`config.mk`:
```
export PLATFORM = asap7
export DESIGN_NAME = weights_fetch_sequencer_flat
export DESIGN_NICKNAME = d
export VERILOG_FILES = /design/src/rtl/kws_weights_pkg.sv /design/src/rtl/weights_fetch_sequencer_if.sv /design/src/rtl/weights_beat_fifo.sv /design/src/rtl/weights_fetch_sequencer.sv /design/src/flat_wrapper.sv
export SDC_FILE = /design/constraint.sdc
export NUM_CORES = 1
export LEC_CHECK = 0
export ABC_CLOCK_PERIOD_IN_PS = 535
export BUFFER_PORTS_ARGS = -buffer_cell BUFx2_ASAP7_75t_R
export CORE_MARGIN = 1
export CORE_UTILIZATION = 45
export CORNER = WC
export DETAILED_ROUTE_END_ITERATION = 10
export HOLD_SLACK_MARGIN = 12.0
export MAX_ROUTING_LAYER = M5
export PLACE_DENSITY = 0.67
export SETUP_SLACK_MARGIN = 50.0
export SKIP_LAST_GASP = 1
export SLEW_MARGIN = 20
export SYNTH_ARGS = -nofsm -noshare
export SYNTH_HDL_FRONTEND = slang
export SYNTH_SLANG_ARGS = --single-unit
```
`constraint.sdc`:
```
# times in ps, capacitances in fF
create_clock -name clk -period 535 [get_ports clk]
set_input_delay 0 -clock clk [delete_from_list [all_inputs] [get_ports clk]]
set_output_delay 0 -clock clk [all_outputs]
set_load 1 [all_outputs]
```
`src/rtl/kws_weights_pkg.sv`:
```
// Shared constants, FSM state encoding and beat record for the weight fetch path.
// Beats carry the weight word plus its coordinates and an end-of-matrix tag.
package kws_weights_pkg;

   localparam int ROWS   = 20;
   localparam int COLS   = 20;
   localparam int DATA_W = 32;
   localparam int ADDR_W = 5;

   typedef enum logic [1:0] {
      IDLE  = 2'd0,
      FETCH = 2'd1,
      DRAIN = 2'd2
   } state_t;

   typedef struct packed {
      logic [DATA_W-1:0] data;
      logic [ADDR_W-1:0] row;
      logic [ADDR_W-1:0] col;
      logic              last;
   } beat_t;

   function automatic logic is_last_elem(input logic [ADDR_W-1:0] row,
                                         input logic [ADDR_W-1:0] col);
      return (row == ADDR_W'(ROWS - 1)) && (col == ADDR_W'(COLS - 1));
   endfunction

endpackage

```
`src/rtl/weights_fetch_sequencer_if.sv`:
```
// Weight beat stream toward the MAC array: valid/ready with data and coordinates.
// Source holds all payload fields stable while valid is high and ready is low.
interface weights_fetch_sequencer_if;
   import kws_weights_pkg::*;

   logic              w_valid;
   logic              w_ready;
   logic [DATA_W-1:0] w_data;
   logic [ADDR_W-1:0] w_row;
   logic [ADDR_W-1:0] w_col;
   logic              w_last;

   modport master (
      output w_valid,
      output w_data,
      output w_row,
      output w_col,
      output w_last,
      input  w_ready
   );

   modport slave (
      input  w_valid,
      input  w_data,
      input  w_row,
      input  w_col,
      input  w_last,
      output w_ready
   );

endinterface

```
`src/rtl/weights_beat_fifo.sv`:
```
// Two-entry beat FIFO with a registered head slot; push/pop are visible next cycle.
// No internal backpressure: the producer must hold a credit before pushing.
module weights_beat_fifo
   import kws_weights_pkg::*;
(
   input  logic       clk,
   input  logic       rst_n,
   input  logic       push,
   input  logic       pop,
   input  logic       flush,
   input  beat_t      din,
   output beat_t      head,
   output logic [1:0] count
);

   beat_t slot1;

   // Head is always slot 0, so the output fields come straight from flops.
   always_ff @(posedge clk or negedge rst_n) begin
      if (!rst_n) begin
         head  <= '0;
         slot1 <= '0;
         count <= 2'd0;
      end else if (flush) begin
         count <= 2'd0;
      end else begin
         case ({push, pop})
            2'b10: begin
               if (count == 2'd0) begin
                  head <= din;
               end else begin
                  slot1 <= din;
               end
               count <= count + 2'd1;
            end
            2'b01: begin
               head  <= slot1;
               count <= count - 2'd1;
            end
            2'b11: begin
               if (count == 2'd2) begin
                  head  <= slot1;
                  slot1 <= din;
               end else begin
                  head <= din;
               end
            end
            default: begin
            end
         endcase
      end
   end

   overflow_chk: assert property (@(posedge clk) disable iff (!rst_n)
      !(push && !pop && !flush && (count == 2'd2)));

   underflow_chk: assert property (@(posedge clk) disable iff (!rst_n)
      !(pop && !flush && (count == 2'd0)));

endmodule

```
`src/rtl/weights_fetch_sequencer.sv`:
```
// Raster-order reader of the weight file; first beat 3 cycles after start, then 1/cycle.
// Reads issue only while FIFO occupancy plus the in-flight read leaves a free slot.
module weights_fetch_sequencer
   import kws_weights_pkg::*;
(
   input  logic              clk,
   input  logic              rst_n,
   input  logic              start,
   input  logic              abort,
   output logic              busy,
   output logic              done,
   output logic [ADDR_W-1:0] rf_row_addr,
   output logic [ADDR_W-1:0] rf_col_addr,
   input  logic [DATA_W-1:0] rf_data,
   weights_fetch_sequencer_if.master w
);

   state_t            state;
   state_t            state_nxt;
   logic              done_nxt;

   logic [ADDR_W-1:0] row_cnt;
   logic [ADDR_W-1:0] col_cnt;
   logic [ADDR_W-1:0] row_q;
   logic [ADDR_W-1:0] col_q;
   logic [ADDR_W-1:0] tag_row;
   logic [ADDR_W-1:0] tag_col;
   logic              tag_last;
   logic              inflight;

   logic              issue;
   logic              issue_last;
   logic              pop;
   logic              push;
   logic [1:0]        count;
   beat_t             head;
   beat_t             din;

   assign pop        = w.w_valid & w.w_ready;
   assign push       = inflight & ~abort;
   assign issue_last = is_last_elem(row_cnt, col_cnt);

   // count + inflight - pop < 2, rearranged to avoid unsigned underflow.
   assign issue = (state == FETCH) && !abort &&
                  (({1'b0, count} + {2'b00, inflight}) < (3'd2 + {2'b00, pop}));

   // The file keeps seeing the last issued address while reads are paused.
   assign rf_row_addr = issue ? row_cnt : row_q;
   assign rf_col_addr = issue ? col_cnt : col_q;

   assign din.data = rf_data;
   assign din.row  = tag_row;
   assign din.col  = tag_col;
   assign din.last = tag_last;

   weights_beat_fifo u_fifo (
      .clk   (clk),
      .rst_n (rst_n),
      .push  (push),
      .pop   (pop),
      .flush (abort),
      .din   (din),
      .head  (head),
      .count (count)
   );

   assign w.w_valid = (count != 2'd0);
   assign w.w_data  = head.data;
   assign w.w_row   = head.row;
   assign w.w_col   = head.col;
   assign w.w_last  = head.last;

   assign busy = (state != IDLE);

   always_ff @(posedge clk or negedge rst_n) begin
      if (!rst_n) begin
         state <= IDLE;
         done  <= 1'b0;
      end else begin
         state <= state_nxt;
         done  <= done_nxt;
      end
   end

   always_comb begin
      state_nxt = state;
      done_nxt  = 1'b0;
      case (state)
         IDLE: begin
            if (start) begin
               state_nxt = FETCH;
            end
         end
         FETCH: begin
            if (issue && issue_last) begin
               state_nxt = DRAIN;
            end
         end
         DRAIN: begin
            if (pop && head.last) begin
               state_nxt = IDLE;
               done_nxt  = 1'b1;
            end
         end
         default: begin
            state_nxt = IDLE;
         end
      endcase
      if (abort) begin
         state_nxt = IDLE;
         done_nxt  = 1'b0;
      end
   end

   // Address counters plus the tag pipeline that rides alongside the 1-cycle read.
   always_ff @(posedge clk or negedge rst_n) begin
      if (!rst_n) begin
         row_cnt  <= '0;
         col_cnt  <= '0;
         row_q    <= '0;
         col_q    <= '0;
         tag_row  <= '0;
         tag_col  <= '0;
         tag_last <= 1'b0;
         inflight <= 1'b0;
      end else begin
         inflight <= issue;
         if (state == IDLE) begin
            row_cnt <= '0;
            col_cnt <= '0;
         end else if (issue) begin
            row_q    <= row_cnt;
            col_q    <= col_cnt;
            tag_row  <= row_cnt;
            tag_col  <= col_cnt;
            tag_last <= issue_last;
            if (col_cnt == ADDR_W'(COLS - 1)) begin
               col_cnt <= '0;
               row_cnt <= issue_last ? '0 : row_cnt + ADDR_W'(1);
            end else begin
               col_cnt <= col_cnt + ADDR_W'(1);
            end
         end
      end
   end

endmodule
```
`src/flat_wrapper.sv`:
```
// flat-port wrapper written by rule: the top's interface ports become plain ports
module weights_fetch_sequencer_flat import kws_weights_pkg::*;
  (clk, rst_n, start, abort, busy, done, rf_row_addr, rf_col_addr, rf_data, w_w_valid, w_w_data, w_w_row, w_w_col, w_w_last, w_w_ready);
  weights_fetch_sequencer_if w_i ();
  input  logic clk;
  input  logic rst_n;
  input  logic start;
  input  logic abort;
  output logic busy;
  output logic done;
  output logic [ADDR_W-1:0] rf_row_addr;
  output logic [ADDR_W-1:0] rf_col_addr;
  input  logic [DATA_W-1:0] rf_data;
  output wire logic [$bits(w_i.w_valid)-1:0] w_w_valid;
  output wire logic [$bits(w_i.w_data)-1:0] w_w_data;
  output wire logic [$bits(w_i.w_row)-1:0] w_w_row;
  output wire logic [$bits(w_i.w_col)-1:0] w_w_col;
  output wire logic [$bits(w_i.w_last)-1:0] w_w_last;
  input wire logic [$bits(w_i.w_ready)-1:0] w_w_ready;
  assign w_w_valid = w_i.w_valid;
  assign w_w_data = w_i.w_data;
  assign w_w_row = w_i.w_row;
  assign w_w_col = w_i.w_col;
  assign w_w_last = w_i.w_last;
  assign w_i.w_ready = w_w_ready;
  weights_fetch_sequencer u_core (.clk(clk), .rst_n(rst_n), .start(start), .abort(abort), .busy(busy), .done(done), .rf_row_addr(rf_row_addr), .rf_col_addr(rf_col_addr), .rf_data(rf_data), .w(w_i));
endmodule
```
==> out/metrics.csv, run 1 <==
metric,value,unit
route.final.wire_length,2269,µm
dieWidth,17.21,µm
power.density_cell_area,6729,mW/mm²
power.ir.vdd_worst,2319,µV
drv_cap,0,
initial_utilization,45.38,%
clockBufferDepth,2,
layout-drive-gt1-share,45.53,%
post-synth-top-count-cell,DFFASRHQNx1_ASAP7_75t_R,
num-nets-final,1052,
count_of_synthesis_stage_warnings_from_yosys,1,
overflow,0,
synth_seq_area_share,44.78,%
routabilityCongestion,0.5635,
grt_pass1_wl,3650,µm
drcViolationCount,0,
end_kind,register,
dp_hpwl,1393,µm
detailed_place.area,115.4,µm²
post_synth_inst_count,687,
clk_pin_slew_worst_paths,22,ps
holdWs,17.40,ps
finalSetupTns,0,ps
report.final.hold_viol_count,0,
clk-insertion-delay-late,121,ps
diodes,0,
final.period_utilization,88.66,%
routed-wl-m3,1179,µm
detailroute.via_count,7806,
worstSetupStartpointType,register,
slew_viol_final,0,
synth_async_sr_flop_share,100.0,%
post_route_antenna_net_violation_count,0,
routed-wl-m4,163,µm
drt-initial-drc-count,246,
worst_margin_pin_slew,169.3,ps
cp.required,623,ps
path_class,reg -> reg,
worstHoldPathType,in -> reg,
cp.arrival,562,ps
fp.coreArea,229.4,µm²
port_buffers,92,
final_cell_area,131.6,µm²
cts_made_buffers,17,
cts-htree-levels,4,
finalClockSkew,7.625,ps
fillerInstances,1185,
first_pass_iters,4,
ys_ff_latch,123,
critPathMaxFanout,30,
cts_tree,done,
post-synth-top-area-fraction,44.78,%
top_cell_types_by_occurrence_after_synthesis,"DFFASRHQNx1_ASAP7_75t_R (123), INVx1_ASAP7_75t_R (114), OA21x2_ASAP7_75t_R (59)",
post_synth_instance_area,104.1,µm²
multi_input_comb_area,46.34,µm²
row_count,56,
die-area,296.2,µm²
netlist-cell-type-count,38,
gr-usage-all-layers,12.27,%
routedWlPerCell,1.990,µm
via_per_inst,6.847,
syn_area_per_cell,0.1516,µm²
cts.sink_count,123,
setup_viol,0,
vias_in_the_first_global_route,7307,
run_status,finished clean,
syn2layout_area_growth,26.42,%
rsz0062_at_grt,yes,
die_h,17.21,µm
clock.fmax,2108,MHz
pin_count,93,
min_period,474.3,ps
seqCellArea,46.63,µm²
maxSlewHeadroom,47.09,%
grt_start_max_net_pins,71,
m2Wirelength,863,µm
top_cells_by_area_synth,"DFFASRHQNx1_ASAP7_75t_R (45%), AO31x2_ASAP7_75t_R (10%), AO221x1_ASAP7_75t_R (6.2%)",
clock_root_buffer,BUFx4_ASAP7_75t_R,
synth_flop_cell,DFFASRHQNx1_ASAP7_75t_R,
power.static_leakage,1.300,µW
yosys.area.top_type,DFFASRHQNx1_ASAP7_75t_R,
[placed cells by master, fill, tap and decap left out, drive strengths merged, types with 2 or more instances in the layout]
master / synthesis / routed
AND3: 16 / 16
OA211: 5 / 5
AOI21: 34 / 34
AO31: 45 / 45
BUF: 70 / 285
OR5: 8 / 8
NOR3: 2 / 2
OA21: 59 / 59
AND2: 41 / 41
OR4: 46 / 46
DFFASRHQN: 123 / 123
AO21: 37 / 37
TIEHI: 1 / 123
NAND2: 14 / 14
NOR2: 4 / 4
AO32: 3 / 3
AO221: 44 / 44
OR3: 6 / 6
AND4: 4 / 4
INV: 117 / 121
[metal layers]
metal  up-vias  part of all wire [%]  track usage [%]
M4          74                   7.2            2.065
M7           -                     0                -
M3         409                    52            20.31
M1        2945                     -                -
M6           0                     0                -
M2        4378                    38            20.88
M5           0                   2.8            2.584
[per-stage QoR]
step / power [µW] / util [%] / setup WS, ps / std cells
2_1_floorplan: 567.7 / - / 130.6 / 809
3_3_place_gp: 641.3 / 50.29 / 43.54 / 968
3_5_place_dp: 644.4 / 50.29 / 34.36 / 968
4_1_cts: 888.5 / 57.23 / 50.46 / 1138
5_1_grt: 915.9 / 57.37 / 49.36 / 1140
6_report: 885.8 / 57.37 / 60.67 / 1140
[cells by family (layout without fill, tap and decap cells)]
group           count (synthesis)  count (layout)  synth area share, %
compound gates                232             232                30.70
buf+inv                       187             406                10.99
simple gates                  142             142                13.18
flops                         123             123                44.78
xor+xnor                        2               2               0.3081
other cells                     1             123              0.04201
[where the power goes]
group          switching [µW]  total, µW  internal [µW]
sequential               30.9        346            315
combinational             148        309            160
clock                    85.5        231            145
total                     264        886            620
[state kept, by name (all words and copies together) (netlist names), 5 cells and up]
| register | flops |
|---|---|
| u_core.row_cnt | 5 |
| u_core.u_fifo.head | 43 |
| u_core.row_q | 5 |
| u_core.tag_row | 5 |
| u_core.tag_col | 5 |
| u_core.col_q | 5 |
| u_core.u_fifo.slot1 | 43 |
| u_core.col_cnt | 5 |
[worst max-delay path, cell delays in order (launching register included)]
cell and delay (ps):
DFFASRHQNx1_ASAP7_75t_R 106, BUFx2_ASAP7_75t_R 52, AND2x4_ASAP7_75t_R 35, INVx3_ASAP7_75t_R 18, OR2x2_ASAP7_75t_R 61, BUFx4f_ASAP7_75t_R 71
AO221x1_ASAP7_75t_R 59, OA21x2_ASAP7_75t_R 34
[cell type report]
class                      instances  area share, %
clock buffer                      28          3.700
clock inverter                     4         0.2326
inverter                         117          3.977
multi-input combinational        376          35.20
sequential                       123          35.42
tap                              112          2.481
tie                              123          4.087
timing repair buffer             257          14.90
[timing repair]
item	CTS	global route
endpoints found under the hold margin	148	2
cloned	1	0
hold buffers	131	2
setup buffers	6	0
endpoints found under the setup margin	43	57
pin swaps	0	0
[final timing paths]
path / start / to / slack (ps) / depth (start not counted)
min in group asynchronous: rst_n / u_core.tag_row[0] / 23 / 6
hold / removal: rf_data[22] / u_core.u_fifo.slot1[33] / 17 / 6
setup / recovery: u_core.u_fifo.count[0] / u_core.u_fifo.head[3] / 61 / 7
hold reg to reg: u_core.col_q[3] / u_core.col_q[3] / 88 / 1
max in group asynchronous: rst_n / u_core.u_fifo.slot1[17] / 439 / 6
setup reg to reg: u_core.u_fifo.count[0] / u_core.u_fifo.head[3] / 61 / 7
Note: power is estimated with default switching activity, not from simulation.
==> run 2, diff against run 1 <==
--- a/config.mk
+++ b/config.mk
@@ -14,6 +14,7 @@
 export HOLD_SLACK_MARGIN = 12.0
 export MAX_ROUTING_LAYER = M5
 export PLACE_DENSITY = 0.67
+export RECOVER_POWER = 50
 export SETUP_SLACK_MARGIN = 50.0
 export SKIP_LAST_GASP = 1
 export SLEW_MARGIN = 20
==> out/metrics.csv, run 2 (same netlist as run 1, synthesis figures left out) <==
metric,value,unit
cts_made_buffers,17,
cp.required,623,ps
die_h,17.21,µm
rsz0062_at_grt,yes,
switching_share,29.81,%
clock_root_buffer,BUFx4_ASAP7_75t_R,
hold_crit_depth,6,
row_count,56,
critPathMaxFanout,30,
netSwitchingPower,264.1,µW
first_pass_iters,4,
finalClockSkew,7.626,ps
worst_r2r_path_cells,7,
power_frac_comb,34.8,%
worst_r2r_startpoint,u_core.u_fifo.count[0],
num-nets-final,1052,
routabilityCongestion,0.5635,
pin_count,93,
finalSetupTns,0,ps
cts_tree,done,
drt-initial-drc-count,246,
fillerInstances,1190,
via_per_inst,6.850,
layout.cells.most_common,BUFx2_ASAP7_75t_R,
die-area,296.2,µm²
post-route-util,57.29,%
post_route_antenna_net_violation_count,0,
m2Wirelength,862,µm
syn2layout_area_growth,26.24,%
holdWs,17.42,ps
detailed_place.area,115.4,µm²
clk-insertion-delay-late,121,ps
dieWidth,17.21,µm
path_class,reg -> reg,
internal_power,620.4,µW
vias_in_the_first_global_route,7307,
dp_hpwl,1393,µm
critical_path.reg2reg.endpoint,u_core.u_fifo.head[3],
final.period_utilization,88.65,%
run_status,finished with violations,
worst_margin_pin_slew,481.5,ps
hold_start,rf_data[22],
slew_viol_final,125,
cts.sink_count,123,
routed-wl-m4,163,µm
setup_ws,60.70,ps
clk_pin_slew_worst_paths,22,ps
dp_slack,34.36,ps
cts-htree-levels,4,
layout-drive-gt1-share,45.53,%
initial_utilization,45.38,%
final_cell_area,131.4,µm²
grt_start_max_net_pins,71,
min_period,474.3,ps
power.static_leakage,1.295,µW
maxSlewHeadroom,-50.48,%
layout_top_registers,"u_core.u_fifo.head (43), u_core.u_fifo.slot1 (43)",
overflow,0,
clockPowerShare,26.1,%
hold_end,u_core.u_fifo.slot1[33],
cp.arrival,562,ps
diodes,0,
pwr-share-seq,39.2,%
gr-usage-all-layers,12.27,%
worstSetupStartpointType,register,
clock.fmax,2108,MHz
most-common-layout-cells,"BUFx2_ASAP7_75t_R (245), DFFASRHQNx1_ASAP7_75t_R (123), TIEHIx1_ASAP7_75t_R (123)",
report.final.hold_viol_count,0,
grt_pass1_wl,3650,µm
setup_viol,0,
power.ir.vdd_worst,2320,µV
routed-wl-m3,1181,µm
failed_checks,slew limit,
clockBufferDepth,2,
drcViolationCount,0,
detailroute.via_count,7809,
worstHoldPathType,in -> reg,
port_buffers,92,
route.final.wire_length,2270,µm
drv_cap,0,
power.density_cell_area,6739,mW/mm²
end_kind,register,
routedWlPerCell,1.991,µm
reg2reg_slack,61,ps
fp.coreArea,229.4,µm²
==> run 2: changes by cell type in the layout (fill, tap and decap cells not counted) <==
| cell | delta |
|---|---|
| BUFx2_ASAP7_75t_R | +2 |
| BUFx4_ASAP7_75t_R | +1 |
| BUFx5_ASAP7_75t_R | -1 |
| BUFx6f_ASAP7_75t_R | -1 |
| BUFx8_ASAP7_75t_R | -1 |
==> run 2: worst max-delay path by stage <==
stage	from	to	cells after the start
2_1_floorplan	u_core.col_cnt[2]	u_core.row_cnt[1]	6
4_1_cts	u_core.u_fifo.count[0]	rf_col_addr[1]	6
3_3_place_gp	u_core.u_fifo.count[0]	u_core.u_fifo.slot1[16]	6
6_report	u_core.u_fifo.count[0]	u_core.u_fifo.head[3]	7
5_1_grt	u_core.u_fifo.count[0]	u_core.u_fifo.head[3]	7
3_5_place_dp	u_core.u_fifo.count[0]	u_core.u_fifo.slot1[15]	6
==> run 2: metrics by stage <==
stage / std cells / power, µW
2_1_floorplan: 809 / 567.7
3_3_place_gp: 968 / 641.3
3_5_place_dp: 968 / 644.4
4_1_cts: 1138 / 888.5
5_1_grt: 1140 / 916.0
6_report: 1140 / 885.8
==> run 2: power by group through the flow <==
stage	sequential, µW	combinational [µW]	clock, µW
6_report	347	308	231
5_1_grt	351	326	239
4_1_cts	347	310	232
3_5_place_dp	352	293	0
3_3_place_gp	350	291	0
2_1_floorplan	347	221	0
==> run 2: layout make-up <==
type	instances	area [µm²]	share of cell area, %
multi-input cells	376	46.34	35.25
flip-flops and latches	123	46.63	35.47
clock buffers	28	4.870	3.705
repair buffers	257	19.42	14.78
well taps	112	3.266	2.485
inverters	117	5.234	3.982
tie cells	123	5.380	4.093
clock inverters	4	0.3062	0.2329
==> run 2: timing repair <==
action                                 4_1_cts  5_1_grt
endpoints found under the hold margin      148        2
cloned                                       1        0
setup endpoints to repair                   43       57
hold buffers                               131        2
pin swaps                                    0        0
setup buffers                                6        0
==> run 2: worst max-delay path, stage by stage, from the launching register on <==
cell and delay [ps]:
DFFASRHQNx1_ASAP7_75t_R 106, BUFx2_ASAP7_75t_R 52, AND2x4_ASAP7_75t_R 35, INVx3_ASAP7_75t_R 18
OR2x2_ASAP7_75t_R 61, BUFx4f_ASAP7_75t_R 71, AO221x1_ASAP7_75t_R 59, OA21x2_ASAP7_75t_R 34
==> run 2: per-layer routing <==
metal / up-vias / part of all wire [%] / GRT usage, %
M6: 0 / 0 / -
M2: 4385 / 38 / 20.88
M5: 0 / 2.8 / 2.584
M7: - / 0 / -
M3: 407 / 52 / 20.31
M4: 72 / 7.2 / 2.065
M1: 2945 / - / -
